### src/rtl/slot_spin_ctrl_pkg.sv
// Shared types and constants for the slot reel/credit sequencer and its SPI decoder.
package slot_pkg;

  localparam int REEL_IDX_W = 4;
  localparam int CREDIT_W   = 12;

  localparam logic [3:0] REQ_SPIN   = 4'h1;
  localparam logic [3:0] REQ_WIN    = 4'h2;
  localparam logic [3:0] REQ_UPDATE = 4'h3;

  typedef enum logic [1:0] {IDLE, SPIN, SHOW_WIN, ACK} spin_state_t;

  typedef logic [REEL_IDX_W-1:0] reel_idx_t;
  typedef logic [CREDIT_W-1:0]   credit_t;

  function automatic reel_idx_t clamp_idx(input reel_idx_t idx, input int unsigned num_sym);
    return (32'(idx) >= num_sym) ? reel_idx_t'(num_sym - 1) : idx;
  endfunction

endpackage

### src/rtl/slot_spin_ctrl_if.sv
// Request/display bundle between the SPI decoder (master) and the sequencer (slave).
interface slot_spin_ctrl_if;
  import slot_pkg::*;

  logic       start_spin;
  reel_idx_t  reel1_idx, reel2_idx, reel3_idx;
  logic       is_win;
  credit_t    win_credits;
  logic       is_total;
  credit_t    total_credits;

  reel_idx_t  reel1_pos, reel2_pos, reel3_pos;
  logic [2:0] reel_moving;
  logic       win_valid;
  credit_t    win_value;
  credit_t    credits_disp;
  logic       busy;
  logic       done;

  modport master (
    output start_spin, reel1_idx, reel2_idx, reel3_idx, is_win, win_credits,
           is_total, total_credits,
    input  reel1_pos, reel2_pos, reel3_pos, reel_moving, win_valid, win_value,
           credits_disp, busy, done
  );

  modport slave (
    input  start_spin, reel1_idx, reel2_idx, reel3_idx, is_win, win_credits,
           is_total, total_credits,
    output reel1_pos, reel2_pos, reel3_pos, reel_moving, win_valid, win_value,
           credits_disp, busy, done
  );

endinterface

### src/rtl/slot_spin_ctrl_tick_gen.sv
// Step-rate divider: tick_o on the last of every TICK_DIV enabled cycles; clr_i restarts the count.
module slot_tick_gen #(
  parameter int TICK_DIV = 250000
) (
  input  logic clk,
  input  logic reset,
  input  logic clr_i,
  input  logic en_i,
  output logic tick_o
);

  localparam int CW = $clog2(TICK_DIV);

  logic [CW-1:0] cnt_q, cnt_d;

  assign tick_o = en_i && (cnt_q == CW'(TICK_DIV - 1));

  always_comb begin
    cnt_d = cnt_q;
    if (clr_i)     cnt_d = '0;
    else if (en_i) cnt_d = tick_o ? '0 : cnt_q + CW'(1);
  end

  always_ff @(posedge clk) begin
    if (reset) cnt_q <= '0;
    else       cnt_q <= cnt_d;
  end

endmodule

### src/rtl/slot_spin_ctrl.sv
// Reel spin / win display / credit sequencer with one shared done ack.
// Build option SLOT_WIN_BLINK_EN: win_valid toggles every step during the win hold.
module slot_spin_ctrl
  import slot_pkg::*;
#(
  parameter int TICK_DIV      = 250000,
  parameter int NUM_SYMBOLS   = 16,
  parameter int MIN_STEPS     = 32,
  parameter int STAGGER_STEPS = 8,
  parameter int WIN_HOLD      = 40
) (
  input logic            clk,
  input logic            reset,
  slot_spin_ctrl_if.slave bus
);

  spin_state_t state_q, state_d;
  logic [7:0]  step_q, step_d, step_nx;
  logic [7:0]  last_stop_q, last_stop_d;
  logic [2:0]  moving_q, moving_d;
  logic        pend_q, pend_d;
  credit_t     win_val_q, win_val_d;
  credit_t     cred_q, cred_d;
  logic [1:0]  tot_q, tot_d;
  logic        tick, spin_tick, start_go;
  logic [2:0]  stop_now;
  logic [2:0][REEL_IDX_W-1:0] idx_in, pos_w;

  assign idx_in    = {bus.reel3_idx, bus.reel2_idx, bus.reel1_idx};
  assign step_nx   = (step_q == 8'hFF) ? step_q : step_q + 8'd1;
  assign spin_tick = tick && (state_q == SPIN);

  slot_tick_gen #(.TICK_DIV(TICK_DIV)) u_tick (
    .clk    (clk),
    .reset  (reset),
    .clr_i  (state_d != state_q),
    .en_i   ((state_q == SPIN) || (state_q == SHOW_WIN)),
    .tick_o (tick)
  );

  // Reels stop strictly in order, so the most recent stop step always belongs to reel k-1.
  for (genvar k = 0; k < 3; k++) begin : g_reel
    reel_idx_t pos_q, tgt_q, pos_nx;
    logic      elig;

    assign pos_nx = (pos_q == reel_idx_t'(NUM_SYMBOLS - 1)) ? '0 : pos_q + reel_idx_t'(1);
    if (k == 0) begin : g_first
      assign elig = (step_nx >= 8'(MIN_STEPS));
    end else begin : g_next
      assign elig = !moving_q[k-1] &&
                    ({1'b0, step_nx} >= ({1'b0, last_stop_q} + 9'(STAGGER_STEPS)));
    end
    assign stop_now[k] = spin_tick && moving_q[k] && elig && (pos_nx == tgt_q);
    assign pos_w[k]    = pos_q;

    always_ff @(posedge clk) begin
      if (reset) begin
        pos_q <= '0;
        tgt_q <= '0;
      end else begin
        if (start_go)                   tgt_q <= clamp_idx(idx_in[k], NUM_SYMBOLS);
        if (spin_tick && moving_q[k])   pos_q <= pos_nx;
      end
    end
  end

  always_comb begin
    state_d     = state_q;
    step_d      = step_q;
    last_stop_d = last_stop_q;
    moving_d    = moving_q;
    pend_d      = pend_q;
    win_val_d   = win_val_q;
    cred_d      = bus.is_total ? bus.total_credits : cred_q;
    tot_d       = {tot_q[0], bus.is_total};
    start_go    = 1'b0;

    unique case (state_q)
      IDLE: begin
        if (bus.start_spin) begin
          start_go = 1'b1;
          state_d  = SPIN;
          step_d   = '0;
          moving_d = 3'b111;
        end else if (bus.is_win) begin
          state_d = SHOW_WIN;
        end
      end
      SPIN: begin
        if (tick) begin
          step_d   = step_nx;
          moving_d = moving_q & ~stop_now;
          if (|stop_now) last_stop_d = step_nx;
          if (stop_now[2]) state_d = pend_q ? SHOW_WIN : ACK;
        end
      end
      SHOW_WIN: begin
        if (tick) begin
          step_d = step_nx;
          if (step_nx == 8'(WIN_HOLD)) state_d = ACK;
        end
      end
      ACK:     state_d = IDLE;
      default: state_d = IDLE;
    endcase

    if (bus.is_win) begin
      win_val_d = bus.win_credits;
      if ((state_q != IDLE) || bus.start_spin) pend_d = 1'b1;
    end
    // Entering the display consumes the pending win and reuses step_q as the hold counter.
    if ((state_d == SHOW_WIN) && (state_q != SHOW_WIN)) begin
      pend_d = 1'b0;
      step_d = '0;
    end
  end

  always_ff @(posedge clk) begin
    if (reset) begin
      state_q     <= IDLE;
      step_q      <= '0;
      last_stop_q <= '0;
      moving_q    <= '0;
      pend_q      <= 1'b0;
      win_val_q   <= '0;
      cred_q      <= '0;
      tot_q       <= '0;
    end else begin
      state_q     <= state_d;
      step_q      <= step_d;
      last_stop_q <= last_stop_d;
      moving_q    <= moving_d;
      pend_q      <= pend_d;
      win_val_q   <= win_val_d;
      cred_q      <= cred_d;
      tot_q       <= tot_d;
    end
  end

`ifdef SLOT_WIN_BLINK_EN
  logic blink_q, blink_d;

  always_comb begin
    blink_d = blink_q;
    if (state_d != SHOW_WIN)      blink_d = 1'b0;
    else if (state_q != SHOW_WIN) blink_d = 1'b1;
    else if (tick)                blink_d = ~blink_q;
  end

  always_ff @(posedge clk) begin
    if (reset) blink_q <= 1'b0;
    else       blink_q <= blink_d;
  end

  assign bus.win_valid = blink_q;
`else
  assign bus.win_valid = (state_q == SHOW_WIN);
`endif

  assign bus.reel1_pos    = pos_w[0];
  assign bus.reel2_pos    = pos_w[1];
  assign bus.reel3_pos    = pos_w[2];
  assign bus.reel_moving  = moving_q;
  assign bus.win_value    = win_val_q;
  assign bus.credits_disp = cred_q;
  assign bus.busy         = (state_q != IDLE);
  assign bus.done         = (state_q == ACK) || tot_q[1];

endmodule

### src/flat_wrapper.sv
// flat-port wrapper written by rule: the top's interface ports become plain ports
module slot_spin_ctrl_flat import slot_pkg::*;
#(
  parameter int TICK_DIV      = 250000,
  parameter int NUM_SYMBOLS   = 16,
  parameter int MIN_STEPS     = 32,
  parameter int STAGGER_STEPS = 8,
  parameter int WIN_HOLD      = 40
)
  (clk, reset, bus_start_spin, bus_reel1_idx, bus_reel2_idx, bus_reel3_idx, bus_is_win, bus_win_credits, bus_is_total, bus_total_credits, bus_reel1_pos, bus_reel2_pos, bus_reel3_pos, bus_reel_moving, bus_win_valid, bus_win_value, bus_credits_disp, bus_busy, bus_done);
  slot_spin_ctrl_if bus_i ();
  input logic clk;
  input logic reset;
  input wire logic [$bits(bus_i.start_spin)-1:0] bus_start_spin;
  input wire logic [$bits(bus_i.reel1_idx)-1:0] bus_reel1_idx;
  input wire logic [$bits(bus_i.reel2_idx)-1:0] bus_reel2_idx;
  input wire logic [$bits(bus_i.reel3_idx)-1:0] bus_reel3_idx;
  input wire logic [$bits(bus_i.is_win)-1:0] bus_is_win;
  input wire logic [$bits(bus_i.win_credits)-1:0] bus_win_credits;
  input wire logic [$bits(bus_i.is_total)-1:0] bus_is_total;
  input wire logic [$bits(bus_i.total_credits)-1:0] bus_total_credits;
  output wire logic [$bits(bus_i.reel1_pos)-1:0] bus_reel1_pos;
  output wire logic [$bits(bus_i.reel2_pos)-1:0] bus_reel2_pos;
  output wire logic [$bits(bus_i.reel3_pos)-1:0] bus_reel3_pos;
  output wire logic [$bits(bus_i.reel_moving)-1:0] bus_reel_moving;
  output wire logic [$bits(bus_i.win_valid)-1:0] bus_win_valid;
  output wire logic [$bits(bus_i.win_value)-1:0] bus_win_value;
  output wire logic [$bits(bus_i.credits_disp)-1:0] bus_credits_disp;
  output wire logic [$bits(bus_i.busy)-1:0] bus_busy;
  output wire logic [$bits(bus_i.done)-1:0] bus_done;
  assign bus_i.start_spin = bus_start_spin;
  assign bus_i.reel1_idx = bus_reel1_idx;
  assign bus_i.reel2_idx = bus_reel2_idx;
  assign bus_i.reel3_idx = bus_reel3_idx;
  assign bus_i.is_win = bus_is_win;
  assign bus_i.win_credits = bus_win_credits;
  assign bus_i.is_total = bus_is_total;
  assign bus_i.total_credits = bus_total_credits;
  assign bus_reel1_pos = bus_i.reel1_pos;
  assign bus_reel2_pos = bus_i.reel2_pos;
  assign bus_reel3_pos = bus_i.reel3_pos;
  assign bus_reel_moving = bus_i.reel_moving;
  assign bus_win_valid = bus_i.win_valid;
  assign bus_win_value = bus_i.win_value;
  assign bus_credits_disp = bus_i.credits_disp;
  assign bus_busy = bus_i.busy;
  assign bus_done = bus_i.done;
  slot_spin_ctrl #(.TICK_DIV(TICK_DIV), .NUM_SYMBOLS(NUM_SYMBOLS), .MIN_STEPS(MIN_STEPS), .STAGGER_STEPS(STAGGER_STEPS), .WIN_HOLD(WIN_HOLD)) u_core (.clk(clk), .reset(reset), .bus(bus_i));
endmodule
### config.mk
export PLATFORM = ihp-sg13g2
export DESIGN_NAME = slot_spin_ctrl_flat
export DESIGN_NICKNAME = d
export VERILOG_FILES = /design/src/rtl/slot_spin_ctrl_pkg.sv /design/src/rtl/slot_spin_ctrl_if.sv /design/src/rtl/slot_spin_ctrl_tick_gen.sv /design/src/rtl/slot_spin_ctrl.sv /design/src/flat_wrapper.sv
export SDC_FILE = /design/constraint.sdc
export NUM_CORES = 1
export LEC_CHECK = 0
export BUFFER_PORTS_ARGS = -buffer_cell sg13g2_buf_4
export CAP_MARGIN = 20
export CORE_AREA = 18 18 181 184
export DETAILED_ROUTE_END_ITERATION = 16
export DIE_AREA = 0 0 199 202
export GPL_TIMING_DRIVEN = 0
export PLACE_DENSITY = 0.66
export REMOVE_ABC_BUFFERS = 1
export SLEW_MARGIN = 20
export SYNTH_ARGS = -nofsm -noshare
export SYNTH_HDL_FRONTEND = slang
export SYNTH_SLANG_ARGS = --single-unit
export TNS_END_PERCENT = 50
### constraint.sdc
create_clock -name clk -period 1.8 [get_ports clk]
set_input_delay 0.09 -clock clk [delete_from_list [all_inputs] [get_ports clk]]
set_output_delay 0.09 -clock clk [all_outputs]
set_load 0.02 [all_outputs]
* Yosys cells after proc, flatten, opt, wreduce, memory -nomap -nowiden
Cells that the tools add are included.
** Cells by class
- Equal/unequal tests :: 18
- Mux-type cells :: 21
- Reductions and logical operators :: 31
- Divide/modulo/power cells :: 0
- $lt $le $gt $ge :: 2
- Bitwise gates (word level) :: 2
- Shifts and indexed selects :: 0
- Add/sub/neg operators :: 6
- $mul :: 0
** Operators by type and width (number)
- 8-bit two-way mux :: 3
- 18-bit by 1-bit adder with 18-bit output (second input constant) :: 1
- 18-bit == test (second input constant) :: 1
- 18-bit two-way mux :: 1
- 8-bit one-hot mux with 2 select lines :: 1
- 1-bit logical AND :: 14
- 4-bit by 1-bit adder with 4-bit output (second input constant) :: 3
- 4-bit == test :: 3
- 4-bit == test (second input constant) :: 3
- 2-bit two-way mux :: 6
- 4-bit two-way mux :: 3
- 8-bit by 4-bit adder with 9-bit output (second input constant) :: 1
- 8-bit by 9-bit >= comparator with 1-bit output :: 1
- 3-bit AND reduction :: 3
- 8-bit by 1-bit adder with 8-bit output (second input constant) :: 1
- 8-bit by 6-bit == test with 1-bit output (second input constant) :: 1
- 8-bit == test (second input constant) :: 1
- 8-bit by 6-bit >= comparator with 1-bit output (second input constant) :: 1
- 2-bit one-hot mux with 4 select lines :: 1
- 2-bit == test (second input constant) :: 3
- 3-bit two-way mux :: 2
- 3-bit one-hot mux with 2 select lines :: 1
- 2-bit nonzero test :: 3
- 2-bit OR reduction :: 3
- 12 further kinds :: 19
** Storage, ports and cells
- Input port bits :: 41
- Output and inout bits :: 42
- Memory bits (writable) :: 0
- Memories kept :: 0
- ROM bits :: 0
- Word-level logic and storage cells :: 95
- Bits in registers :: 90
- Latch bits :: 0

* Longest topological paths before layout
Gate-level depths: netlist of run 1.
- Depth after elaboration :: 13
- Gate-level depth with buffers :: 14
- Gate-level depth less buffers :: 8

* By module
From an unflattened synthesis of run 1, not the netlist that was laid out.
** Unflattened totals
- Cells, all modules :: 600
- Area total of the unflattened synthesis :: 9316.7 um2
** By module, submodules not included
- slot_spin_ctrl :: sequential area each 3527.2 um2, cells each 497, area an instance 7558.5 um2, times used 1
- slot_tick_gen :: sequential area each 881.8 um2, cells each 103, area an instance 1758.2 um2, times used 1

* Least setup slack after synthesis of run 1
No wires, ideal clock.
- Kind :: register to register
- Start point :: register u_core.step_q[2]
- End point :: register u_core.u_tick.cnt_q[9]
- Buffers on the path :: 4
- Clock period less this slack :: 1.747 ns
- Required time :: 1.680 ns
- Data arrival time :: 1.627 ns
- Library setup time :: 0.120 ns
- Path slack :: 0.053 ns
- Stages on the path, launching flop included :: 13
- Cells stage by stage :: dfrbpq_1 buf_16 nand4_1 nor2_2 or4_1 and4_1 a221oi_1 buf_4 or4_2 nand3_1 buf_8 buf_16 nor2_2
** Between the ends
- Cells in the longest elaborated chain, start to end :: 11
- Elaborated cells on any way between the ends :: 15
- Classes of those cells :: add/sub: 1; order compare: 1; eq/ne: 3; mux: 6; reduce/logical: 4
** Ends and longest elaborated chain
- start, declared :: RTL line slot_spin_ctrl.sv:18 : logic [7:0] step_q, step_d, step_nx;
- start signal, assigned :: RTL line slot_spin_ctrl.sv:130 : step_q <= step_d;
- 8-bit by 1-bit adder with 8-bit output or 8-bit == test (tied branches) :: RTL line slot_spin_ctrl.sv:30 : assign step_nx = (step_q == 8'hFF) ? step_q : step_q + 8'd1;
- 8-bit two-way mux (*) :: RTL line slot_spin_ctrl.sv:30
- 8-bit by 9-bit >= comparator with 1-bit output :: RTL line slot_spin_ctrl.sv:51 : ({1'b0, step_nx} >= ({1'b0, last_stop_q} + 9'(STAGGER_STEPS)));
- 1-bit logical AND :: RTL line slot_spin_ctrl.sv:50 : assign elig = !moving_q[k-1] &&
- 1-bit logical AND (2 in a row) :: RTL line slot_spin_ctrl.sv:53 : assign stop_now[k] = spin_tick && moving_q[k] && elig && (pos_nx == tgt_q);
- 2-bit two-way mux :: RTL line slot_spin_ctrl.sv:94 : if (stop_now[2]) state_d = pend_q ? SHOW_WIN : ACK;
- 2-bit two-way mux :: RTL line slot_spin_ctrl.sv:90 : if (tick) begin
- 2-bit one-hot mux with 4 select lines (*) :: RTL line slot_spin_ctrl.sv:78 : unique case (state_q)
- 2-bit != test (*) :: RTL line slot_spin_ctrl.sv:36 : .clr_i (state_d != state_q),
- 2-bit OR reduction (no source line) (*)
- end signal, assigned :: RTL line slot_spin_ctrl_tick_gen.sv:26 : else cnt_q <= cnt_d;
- end, declared :: RTL line slot_spin_ctrl_tick_gen.sv:14 : logic [CW-1:0] cnt_q, cnt_d;
Mark *: on every way between the ends. The rest lies on a longest branch, timed or not.
A chain may end at the register's enable or synchronous reset.

* Final worst setup path of run 1
- Start point :: register u_core.step_q[1]
- End point :: register u_core.last_stop_q[7]
** Between the ends
- Cells in the longest elaborated chain, start to end :: 8
- Elaborated cells on any way between the ends :: 15
- Classes of those cells :: add/sub: 1; order compare: 2; eq/ne: 1; mux: 1; reduce/logical: 10
** Ends and longest elaborated chain
- 8-bit by 1-bit adder with 8-bit output or 8-bit == test (tied branches) :: RTL line slot_spin_ctrl.sv:30
- 8-bit two-way mux (*) :: RTL line slot_spin_ctrl.sv:30
- 8-bit by 9-bit >= comparator with 1-bit output :: RTL line slot_spin_ctrl.sv:51
- 1-bit logical AND :: RTL line slot_spin_ctrl.sv:50
- 1-bit logical AND (2 in a row) :: RTL line slot_spin_ctrl.sv:53
- 3-bit OR reduction :: RTL line slot_spin_ctrl.sv:93 : if (|stop_now) last_stop_d = step_nx;
- 3-bit AND reduction (no source line)
- end signal, assigned :: RTL line slot_spin_ctrl.sv:131 : last_stop_q <= last_stop_d;
- end, declared :: RTL line slot_spin_ctrl.sv:19 : logic [7:0] last_stop_q, last_stop_d;
Marks and branches as above.

==> flow_metrics.env, run 1 <==
export IMPL_status="finished with violations"
export IMPL_violations="fanout limit, setup timing"
export IMPL_final_common_cell="tiehi"
export IMPL_cap_viol_max_count=0
export IMPL_maxSlewViolCount=0
export IMPL_p_per_area_nw_per_um2=409
export IMPL_drt_iter0_markers=167
export IMPL_drive_gt1_frac=0.205
export IMPL_start_kind="flop"
export IMPL_via_count=4363
export IMPL_die_h_um=202
export IMPL_final_nets=848
export IMPL_reg2regPathDepth=13
export IMPL_crit_chain="buf_8, nand4_1, buf_4, nor2_2, or4_1, and4_1, a221oi_1, buf_2, buf_8, or4_1, buf_2, a221oi_1, nor3_1"
export IMPL_rsz0062_at_grt="true"
export IMPL_setup_viol=14
export IMPL_clockBufferDepth=2
export IMPL_fin_cells=811
export IMPL_cp_top_family="simple AND/OR/NAND/NOR gates"
export IMPL_leakagePower_nw=957
export IMPL_setup_ws_ns=-0.0335
export IMPL_place_gp_congestion=0.531
export IMPL_wl_per_cell_um=22.7
export IMPL_r2r_slack_ns=-0.03
export IMPL_worst_setup_path_end_kind="flop"
export IMPL_clock_root_buffer="buf_8"
export IMPL_ir_drop_v=0.00913
export IMPL_period_share=1.02
export IMPL_grt_pass1_vias=4504
export IMPL_fmax_mhz=545
export IMPL_grt_overflow_total=0
export IMPL_critPathSlowestCell="or4_1"
export IMPL_core_area_um2=26400
export IMPL_holdPathEnd="u_core.last_stop_q[6]$_SDFFE_PP0P_"
export IMPL_total_power_w=0.00514
export IMPL_yosysWarnings=1
export IMPL_die_x_um=199
export IMPL_clkTransAtPathRegs_ns=0.03
export IMPL_vias_per_cell=5.38
export IMPL_yosysSeqAreaShare=0.481
export IMPL_hold_depth=3
export IMPL_fin_skew_ns=0.0106
export IMPL_ys_seq_elements=90
export IMPL_syn_inst=553
export IMPL_worstPathMaxFanout=8
export IMPL_ys_flop_type="dfrbpq_1"
export IMPL_grt_max_degree=17
export IMPL_dp_cells=716
export IMPL_insertion_delay_ns=0.30
export IMPL_drv_fanout=1
export IMPL_route_layer_metal2_wl_um=9920
export IMPL_routed_wl_metal4_um=703
export IMPL_reg2reg_to="u_core.last_stop_q[7]$_SDFFE_PP0P_"
export IMPL_numCtsBuffers=17
export IMPL_track_usage=0.0618
export IMPL_synth_distinct_cells=37
export IMPL_cts_max_level=4
export IMPL_grt_pass1_wl_um=29200
export IMPL_critPathRequiredTime_ns=1.98
export IMPL_slew_headroom=0.855
export IMPL_hp_start="reset"
export IMPL_cp_arrival_ns=2.01
export IMPL_dp_hpwl_um=13400
export IMPL_antenna_found_initial=0
export IMPL_postSynthAreaPerCell_um2=16.6
export IMPL_crit_buf_inv=5
export IMPL_ioPinCount=83
export IMPL_pre_cts_slack_ns=-0.704
export IMPL_finalWirelength_um=18400
export IMPL_r2r_start="u_core.step_q[1]$_SDFFE_PP0P_"
export IMPL_period_needed_ns=1.83
export IMPL_taps=0
export IMPL_firstDrtPassIters=4
export IMPL_syn_cell_area_um2=9160
export IMPL_layout_common_cells="tiehi (90), buf_4 (84), dfrbpq_1 (84)"
export IMPL_cts_tree="built"
export IMPL_critPathKind="reg2reg"
export IMPL_hold_path_class="in2reg"
export IMPL_slowest_delay_ns=0.24
export IMPL_die_area_um2=40200
export IMPL_ant_nets=0
export IMPL_syn_to_final_growth_pct=37.2
export IMPL_start_util=0.346
export IMPL_fp_row_count=43
export IMPL_routed_wl_metal3_um=7770
export IMPL_worstMarginPinSlew_ns=0.363
export IMPL_clock_sinks=90
export IMPL_insertedDiodeCount=0
export IMPL_drc=0
export IMPL_hold_violations=0
export IMPL_io_buffers=82
power breakdown:
part / switching [W] / internal [W]
Sequential: 0.0000273 / 0.00278
Combinational: 0.000178 / 0.000194
Clock: 0.000615 / 0.00134
Total: 0.000820 / 0.00431
repair_timing:
| item | in CTS | in global routing |
|---|---|---|
| gates resized for setup | 31 | 21 |
| hold endpoints to repair | 36 | 0 |
| hold buffers | 36 | 0 |
| setup buffers | 30 | 6 |
| pin swaps | 18 | 13 |
| cloned | 0 | 0 |
| setup endpoints to repair | 47 | 37 |
logic make-up (layout without fill, tap and decap cells):
| logic type | count (synthesis) | count (layout) | share of synthesized area |
|---|---|---|---|
| AOI/OAI and AO/OA | 90 | 90 | 0.0972 |
| DFF | 90 | 90 | 0.481 |
| and+or+nand+nor | 268 | 268 | 0.267 |
| xor gates and xnor gates | 43 | 43 | 0.0681 |
| muxes | 7 | 7 | 0.0139 |
| buffers and inverters | 54 | 223 | 0.0721 |
| other | 1 | 90 | 0.000792 |
tightest hold or removal path, stage by stage:
cell and delay [ns]:
buf_4 0.08, buf_1 0.12, a21oi_1 0.05
registers in the layout (all words and copies together), names as in the netlist:
name                     count
u_core.bus.credits_disp     12
u_core.bus.reel1_pos         4
u_core.bus.reel2_pos         4
u_core.bus.reel3_pos         4
u_core.bus.reel_moving       3
u_core.bus.win_value        12
u_core.g_reel.tgt_q         12
u_core.last_stop_q           8
u_core.pend_q                1
u_core.state_q               2
u_core.step_q                8
u_core.tot_q                 2
u_core.u_tick.cnt_q         18
routing by layer:
metal | part of all wire | vias up | GRT usage
Metal2 | 0.54 | 1911 | 0.158
Metal5 | 0.00065 | - | 0
Metal4 | 0.038 | 2 | 0
Metal3 | 0.42 | 98 | 0.0952
Metal1 | - | 2352 | -
cells in the mapped netlist, types with 2 or more instances:
library cell  number  area share
mux2_1             7       0.014
nand2_1           75       0.059
inv_1              8      0.0048
nand4_1           13       0.015
a22oi_1            5      0.0059
o21ai_1           15       0.015
nor3_1            24       0.024
buf_2              2      0.0020
and4_1             4      0.0063
nor2_2            12       0.014
nor4_1             4      0.0048
a21o_1             6      0.0083
nand3_1           15       0.015
buf_4             10       0.016
nand2b_1          42       0.042
buf_16             2      0.0099
dfrbpq_1          90        0.48
xor2_1            21       0.033
or3_1              2      0.0028
buf_1             24       0.019
nor2b_1           14       0.014
a21oi_1           56       0.055
nor3_2             7       0.012
buf_8              8       0.021
or2_1              3      0.0030
nor2_1            26       0.021
xnor2_1           22       0.035
and2_1            19       0.019
nor4_2             3      0.0071
a221oi_1           6      0.0095
or4_1              2      0.0032
stage by stage:
stage	instance area, um2	hold WS [ns]	TNS, ns	utilization
final	12600	0.0778	-0.177	0.475
after global routing	12600	0.0495	-3.81	0.475
after CTS	12400	0.0502	0	0.469
after detailed placement	10700	0.252	-20.58	0.403
after global placement	10400	0.249	-29.07	0.393
after floorplan	9190	0.143	-8.00	-
cell type report:
cell class	instances	area [um2]
Fill cell	1523	13900
Multi-Input combinational cell	408	4190
Clock inverter	6	32.7
Sequential cell	90	4420
Inverter	8	43.5
Clock buffer	17	749
Timing Repair Buffer	192	2480
Tie cell	90	653
worst max-delay path by stage:
stage                                        from                                   end  slack, ns  depth (start not counted)
finish              u_core.step_q[1]$_SDFFE_PP0P_    u_core.last_stop_q[7]$_SDFFE_PP0P_      -0.03                         13
global route        u_core.step_q[0]$_SDFFE_PP0P_  u_core.u_tick.cnt_q[14]$_SDFFE_PP0P_      -0.15                         14
CTS                 u_core.step_q[0]$_SDFFE_PP0P_    u_core.last_stop_q[5]$_SDFFE_PP0P_      0.008                         12
detailed placement  u_core.step_q[1]$_SDFFE_PP0P_  u_core.u_tick.cnt_q[16]$_SDFFE_PP0P_      -0.70                         10
global placement    u_core.step_q[0]$_SDFFE_PP0P_   u_core.u_tick.cnt_q[7]$_SDFFE_PP0P_      -1.11                          8
floorplan           u_core.step_q[1]$_SDFFE_PP0P_  u_core.u_tick.cnt_q[14]$_SDFFE_PP0P_      -0.46                          8
No activity file was read; power rests on OpenSTA's default activity.
==> run 2, diff against run 1 <==
--- a/config.mk
+++ b/config.mk
@@ -6,11 +6,12 @@
 export NUM_CORES = 1
 export LEC_CHECK = 0
+export ABC_AREA = 1
 export BUFFER_PORTS_ARGS = -buffer_cell sg13g2_buf_4
 export CAP_MARGIN = 20
-export CORE_AREA = 18 18 181 184
+export CORE_AREA = 18 18 179 182
 export DETAILED_ROUTE_END_ITERATION = 16
-export DIE_AREA = 0 0 199 202
+export DIE_AREA = 0 0 197 200
 export GPL_TIMING_DRIVEN = 0
-export PLACE_DENSITY = 0.66
+export PLACE_DENSITY = 0.65
 export REMOVE_ABC_BUFFERS = 1
 export SLEW_MARGIN = 20
==> constraint.sdc (replaced) <==
create_clock -name clk -period 1.8 [get_ports clk]
set_input_delay 0.09 -clock clk [delete_from_list [all_inputs] [get_ports clk]]
set_output_delay 0.09 -clock clk [all_outputs]
set_load 0.005 [all_outputs]
==> flow_metrics.env, run 2 <==
export IMPL_clock_root_buffer="buf_8"
export IMPL_hold_violations=0
export IMPL_ys_seq_elements=90
export IMPL_synth_comb_area_leader="simple AND/OR/NAND/NOR gates"
export IMPL_slowest_delay_ns=0.19
export IMPL_postSynthAreaPerCell_um2=15.2
export IMPL_grt_max_degree=17
export IMPL_synth_xor_xnor_area_share=0.0507
export IMPL_worstPathMaxFanout=8
export IMPL_grt_pass1_vias=4509
export IMPL_maxSlewViolCount=0
export IMPL_wl_per_cell_um=20.7
export IMPL_vias_per_cell=5.16
export IMPL_via_count=4441
export IMPL_grt_overflow_total=0
export IMPL_fmax_mhz=516
export IMPL_drt_iter0_markers=158
export IMPL_io_buffers=82
export IMPL_largest_reg_flops=18
export IMPL_insertion_delay_ns=0.30
export IMPL_yosys_top_cells_area="dfrbpq_1 (50%), a21oi_1 (6.6%), inv_1 (5.5%), o21ai_1 (5.0%), nand2_1 (4.7%)"
export IMPL_fin_skew_ns=0.00644
export IMPL_final_common_cell="inv_1"
export IMPL_track_usage=0.0623
export IMPL_muxShareOfSynthArea=0
export IMPL_yosysSeqAreaShare=0.497
export IMPL_routed_wl_metal3_um=7920
export IMPL_cap_viol_max_count=0
export IMPL_critPathRequiredTime_ns=1.96
export IMPL_status="finished with violations"
export IMPL_syn_to_final_growth_pct=42.4
export IMPL_drc=0
export IMPL_clockBufferDepth=2
export IMPL_syn_cell_area_um2=8880
export IMPL_insertedDiodeCount=0
export IMPL_critPathKind="reg2reg"
export IMPL_start_util=0.341
export IMPL_synthSimpleGateAreaFrac=0.218
export IMPL_fp_row_count=43
export IMPL_route_layer_metal2_wl_um=9360
export IMPL_dp_hpwl_um=13200
export IMPL_violations="fanout limit, setup timing"
export IMPL_crit_chain="nand3_1, nor3_2, nand4_1, buf_4, nand2_2, a21oi_1, nand2_2, nand2_2, nand2_2, nand2_2, nand2_2, nand2_2, nand2_2, nand4_1, nand2_2, nand2_2, nor2b_2, nor2b_2, buf_8, buf_16, nor3_2"
export IMPL_antenna_found_initial=0
export IMPL_worst_setup_path_end_kind="flop"
export IMPL_p_per_area_nw_per_um2=416
export IMPL_worstMarginPinSlew_ns=0.234
export IMPL_ant_nets=0
export IMPL_die_area_um2=39400
export IMPL_synth_distinct_cells=33
export IMPL_clock_sinks=90
export IMPL_drive_gt1_frac=0.226
export IMPL_firstDrtPassIters=4
export IMPL_slew_headroom=0.906
export IMPL_cts_max_level=4
export IMPL_final_util=0.485
export IMPL_postPlaceCellArea_um2=10700
export IMPL_n_fill_cell=1500
export IMPL_leakagePower_nw=929
export IMPL_cp_arrival_ns=2.10
export IMPL_numCtsBuffers=17
export IMPL_crit_buf_inv=3
export IMPL_clkTransAtPathRegs_ns=0.03
export IMPL_taps=0
export IMPL_setup_ws_ns=-0.140
export IMPL_finalWirelength_um=17800
export IMPL_final_nets=897
export IMPL_layout_common_cells="inv_1 (91), tiehi (90), dfrbpq_1 (87)"
export IMPL_top_register="u_core.u_tick.cnt_q"
export IMPL_drv_fanout=1
export IMPL_start_kind="flop"
export IMPL_stdcell_area_um2=12600
export IMPL_synth_common_cells="dfrbpq_1 (90), inv_1 (90), a21oi_1 (65), nand2_1 (58), o21ai_1 (49)"
export IMPL_die_h_um=200
export IMPL_period_share=1.08
export IMPL_die_x_um=197
export IMPL_grt_pass1_wl_um=28300
export IMPL_yosysWarnings=1
export IMPL_cts_tree="built"
export IMPL_dp_cells=765
export IMPL_cp_top_family="simple AND/OR/NAND/NOR gates"
export IMPL_setup_viol=35
export IMPL_yosys_area_top_type_share=0.497
export IMPL_ys_flop_type="dfrbpq_1"
export IMPL_period_needed_ns=1.94
export IMPL_place_gp_congestion=0.523
export IMPL_routed_wl_metal4_um=505
export IMPL_syn_inst=584
export IMPL_critPathSlowestCell="dfrbpq_2"
export IMPL_fin_cells=860
export IMPL_ioPinCount=83
export IMPL_ir_drop_v=0.00760
export IMPL_core_area_um2=26100
export IMPL_cpMostUsedCell="nand2_2"
export IMPL_synth_top_area_cell="dfrbpq_1"
export IMPL_hold_path_class="in2reg"
export IMPL_rsz0062_at_grt="true"
export IMPL_synth_compound_area_frac=0.139
==> run 2: cell types whose count changed after synthesis, sizes merged, moves of 5 or more <==
cell    change
inv        +88
mux2        -7
nand3b      +5
and2       -15
o21ai      +34
nand3       +6
a21oi      +11
a221oi      -6
buf        -21
nand2       -6
nand2b     -36
a22oi       +5
xor2       -16
==> run 2: power by group <==
group | switching [W] | internal (W)
clock network | 0.000627 | 0.00134
registers | 0.0000345 | 0.00280
logic | 0.000211 | 0.000242
total | 0.000872 | 0.00438
==> run 2: final timing paths <==
check | start | to | depth (start not counted) | slack [ns]
setup / recovery | u_core.step_q[2]$_SDFFE_PP0P_ | u_core.u_tick.cnt_q[12]$_SDFFE_PP0P_ | 21 | -0.14
hold / removal | bus_is_win | u_core.bus.win_value[9]$_SDFFE_PP0P_ | 3 | 0.03
setup reg to reg | u_core.step_q[2]$_SDFFE_PP0P_ | u_core.u_tick.cnt_q[12]$_SDFFE_PP0P_ | 21 | -0.14
hold reg to reg | u_core.tot_q[0]$_SDFF_PP0_ | u_core.tot_q[1]$_SDFF_PP0_ | 1 | 0.26
==> run 2: final cells by class <==
type | instances | area, um2 | share of cell area
clock inverters | 6 | 32.7 | 0.00258
inverters | 96 | 546 | 0.0432
repair buffers | 189 | 2490 | 0.197
flip-flops and latches | 90 | 4410 | 0.349
tie cells | 90 | 653 | 0.0517
clock buffers | 17 | 749 | 0.0593
multi-input cells | 372 | 3740 | 0.296
==> run 2: per-layer routing <==
layer   track usage  vias up  share of wire
Metal2        0.157     1931           0.53
Metal4      0.00149        0          0.028
Metal5            0        -              0
Metal3       0.0980       62           0.45
Metal1            -     2448              -
==> run 2: stage by stage <==
stage / worst slack [ns] / hold WS, ns / total power, W / setup TNS, ns
after detailed placement: -0.903 / 0.251 / 0.00319 / -23.81
after floorplan: -0.264 / 0.143 / 0.00300 / -7.11
final: -0.140 / 0.0255 / 0.00525 / -3.38
after CTS: -0.127 / 0.0216 / 0.00526 / -2.74
after global routing: -0.286 / 0.0325 / 0.00541 / -8.56
after global placement: -0.918 / 0.251 / 0.00316 / -28.12
==> run 2: timing repair <==
action,CTS,global route
setup endpoints to repair,40,42
pin swaps,9,16
hold buffers,36,0
setup buffers,22,15
endpoints found under the hold margin,36,0
gates resized for setup,38,27
==> run 2: worst register-to-register path, stage delays in order (launching register included) <==
cell	delay [ns]
dfrbpq_2	0.19
nand3_1	0.12
nor3_2	0.12
nand4_1	0.13
buf_4	0.13
nand2_2	0.05
a21oi_1	0.08
nand2_2	0.05
nand2_2	0.06
nand2_2	0.04
nand2_2	0.04
nand2_2	0.03
nand2_2	0.05
nand2_2	0.05
nand4_1	0.14
nand2_2	0.09
nand2_2	0.05
nor2b_2	0.07
nor2b_2	0.06
buf_8	0.09
buf_16	0.08
nor3_2	0.08
==> run 2: cell families after synthesis <==
kind of cell,after synthesis
other,1
buffers and inverters,121
AND/OR/NAND/NOR,210
flip-flops,90
XOR/XNOR,31
AO/OA/AOI/OAI,131
==> run 3, diff against run 2 <==
==> constraint.sdc (replaced) <==
create_clock -name clk -period 1.8 [get_ports clk]
set_input_delay 0.54 -clock clk [delete_from_list [all_inputs] [get_ports clk]]
set_output_delay 0.54 -clock clk [all_outputs]
set_load 0.005 [all_outputs]
==> flow_metrics.env, run 3 (synthesized netlist as in run 2, its figures left out) <==
export IMPL_hold_path_class="reg2reg"
export IMPL_cp_top_family="simple AND/OR/NAND/NOR gates"
export IMPL_setup_ws_ns=-0.143
export IMPL_clock_sinks=90
export IMPL_place_gp_congestion=0.523
export IMPL_start_kind="flop"
export IMPL_rsz0062_at_grt="true"
export IMPL_core_area_um2=26100
export IMPL_drc=0
export IMPL_firstDrtPassIters=4
export IMPL_slew_headroom=0.906
export IMPL_violations="fanout limit, setup timing"
export IMPL_grt_overflow_total=0
export IMPL_critPathRequiredTime_ns=1.96
export IMPL_drv_fanout=1
export IMPL_cpMostUsedCell="nand2_2"
export IMPL_postPlaceCellArea_um2=10700
export IMPL_ioPinCount=83
export IMPL_insertedDiodeCount=0
export IMPL_grt_pass1_wl_um=27400
export IMPL_fp_row_count=43
export IMPL_top_register="u_core.u_tick.cnt_q"
export IMPL_layout_common_cells="inv_1 (91), tiehi (90), dfrbpq_1 (87)"
export IMPL_ant_nets=0
export IMPL_dp_hpwl_um=13200
export IMPL_antenna_found_initial=0
export IMPL_fin_cells=824
export IMPL_fin_skew_ns=0.00658
export IMPL_syn_to_final_growth_pct=35.7
export IMPL_critPathSlowestCell="dfrbpq_2"
export IMPL_clockBufferDepth=2
export IMPL_crit_buf_inv=3
export IMPL_final_nets=861
export IMPL_cts_hold_buf=0
export IMPL_io_buffers=82
export IMPL_ir_drop_v=0.00942
export IMPL_numCtsBuffers=17
export IMPL_wl_per_cell_um=20.9
export IMPL_cts_tree="built"
export IMPL_start_util=0.341
export IMPL_die_h_um=200
export IMPL_worst_setup_path_end_kind="flop"
export IMPL_period_share=1.08
export IMPL_cp_arrival_ns=2.11
export IMPL_via_count=4271
export IMPL_status="finished with violations"
export IMPL_drt_iter0_markers=162
export IMPL_worstMarginPinSlew_ns=0.234
export IMPL_grt_pass1_vias=4365
export IMPL_stdcell_area_um2=12000
export IMPL_largest_reg_flops=18
export IMPL_worstPathMaxFanout=8
export IMPL_cts_max_level=4
export IMPL_pre_cts_slack_ns=-0.903
export IMPL_cap_viol_max_count=0
export IMPL_fmax_mhz=515
export IMPL_die_area_um2=39400
export IMPL_leakagePower_nw=949
export IMPL_taps=0
export IMPL_final_common_cell="inv_1"
export IMPL_p_per_area_nw_per_um2=431
export IMPL_finalWirelength_um=17200
export IMPL_insertion_delay_ns=0.30
export IMPL_period_needed_ns=1.94
export IMPL_die_x_um=197
export IMPL_vias_per_cell=5.18
export IMPL_maxSlewViolCount=0
export IMPL_drive_gt1_frac=0.235
export IMPL_track_usage=0.0605
export IMPL_hold_violations=0
export IMPL_crit_chain="nand3_1, nor3_2, nand4_1, buf_4, nand2_2, a21oi_1, nand2_2, nand2_2, nand2_2, nand2_2, nand2_2, nand2_2, nand2_2, nand4_1, nand2_2, nand2_2, nor2b_2, nor2b_2, buf_8, buf_16, nor3_2"
export IMPL_setup_viol=35
export IMPL_grt_max_degree=17
export IMPL_dp_cells=765
export IMPL_clock_root_buffer="buf_8"
export IMPL_slowest_delay_ns=0.19
export IMPL_clkTransAtPathRegs_ns=0.03
export IMPL_critPathKind="reg2reg"
## run 3: repair_timing
| action | CTS | global route |
|---|---|---|
| pin swaps | 9 | 16 |
| endpoints found under the setup margin | 40 | 42 |
| setup buffers | 22 | 15 |
| gates resized for setup | 38 | 27 |
## run 3: worst paths after layout
kind / startpoint / endpoint / slack, ns / depth (start not counted)
worst max-delay path: u_core.step_q[2]$_SDFFE_PP0P_ / u_core.u_tick.cnt_q[12]$_SDFFE_PP0P_ / -0.14 / 21
worst min-delay path: u_core.tot_q[0]$_SDFF_PP0_ / u_core.tot_q[1]$_SDFF_PP0_ / 0.26 / 1
worst max register to register: u_core.step_q[2]$_SDFFE_PP0P_ / u_core.u_tick.cnt_q[12]$_SDFFE_PP0P_ / -0.14 / 21
worst min register to register: u_core.tot_q[0]$_SDFF_PP0_ / u_core.tot_q[1]$_SDFF_PP0_ / 0.26 / 1
## run 3: area by class of cell
| type | instances | area [um2] |
|---|---|---|
| Fill cell | 1554 | 14000 |
| Sequential cell | 90 | 4410 |
| Clock buffer | 17 | 749 |
| Clock inverter | 6 | 32.7 |
| Inverter | 96 | 546 |
| Multi-Input combinational cell | 372 | 3740 |
| Tie cell | 90 | 653 |
| Timing Repair Buffer | 153 | 1910 |
## run 3: layer usage
metal / up-vias / global-route usage / share of wire / wire, um
Metal2: 1834 / 0.149 / 0.52 / 8940
Metal3: 65 / 0.0979 / 0.46 / 7840
Metal5: - / 0 / 0 / 0
Metal4: 0 / 0.00149 / 0.025 / 436
Metal1: 2372 / - / - / -
## run 3: report_power, final
group          internal [W]  switching [W]
registers           0.00280      0.0000338
clock network       0.00134       0.000625
logic              0.000200       0.000201
total               0.00434       0.000859
## run 3: worst reg2reg max path, delay by kind of cell, from the launching register on
kind,cells,stage delay (ns)
buf+inv,3,0.30
simple gates,17,1.23
compound gates,1,0.08
flops,1,0.19
## run 3: per-stage QoR
| step | util | hold WS, ns | total power (W) | TNS, ns |
|---|---|---|---|---|
| 6_report | 0.462 | 0.256 | 0.00520 | -3.60 |
| 5_1_grt | 0.462 | 0.263 | 0.00536 | -8.56 |
| 4_1_cts | 0.453 | 0.256 | 0.00521 | -2.74 |
| 3_5_place_dp | 0.409 | 0.251 | 0.00319 | -23.81 |
| 3_3_place_gp | 0.400 | 0.251 | 0.00316 | -40.24 |
| 2_1_floorplan | - | 0.243 | 0.00300 | -7.58 |
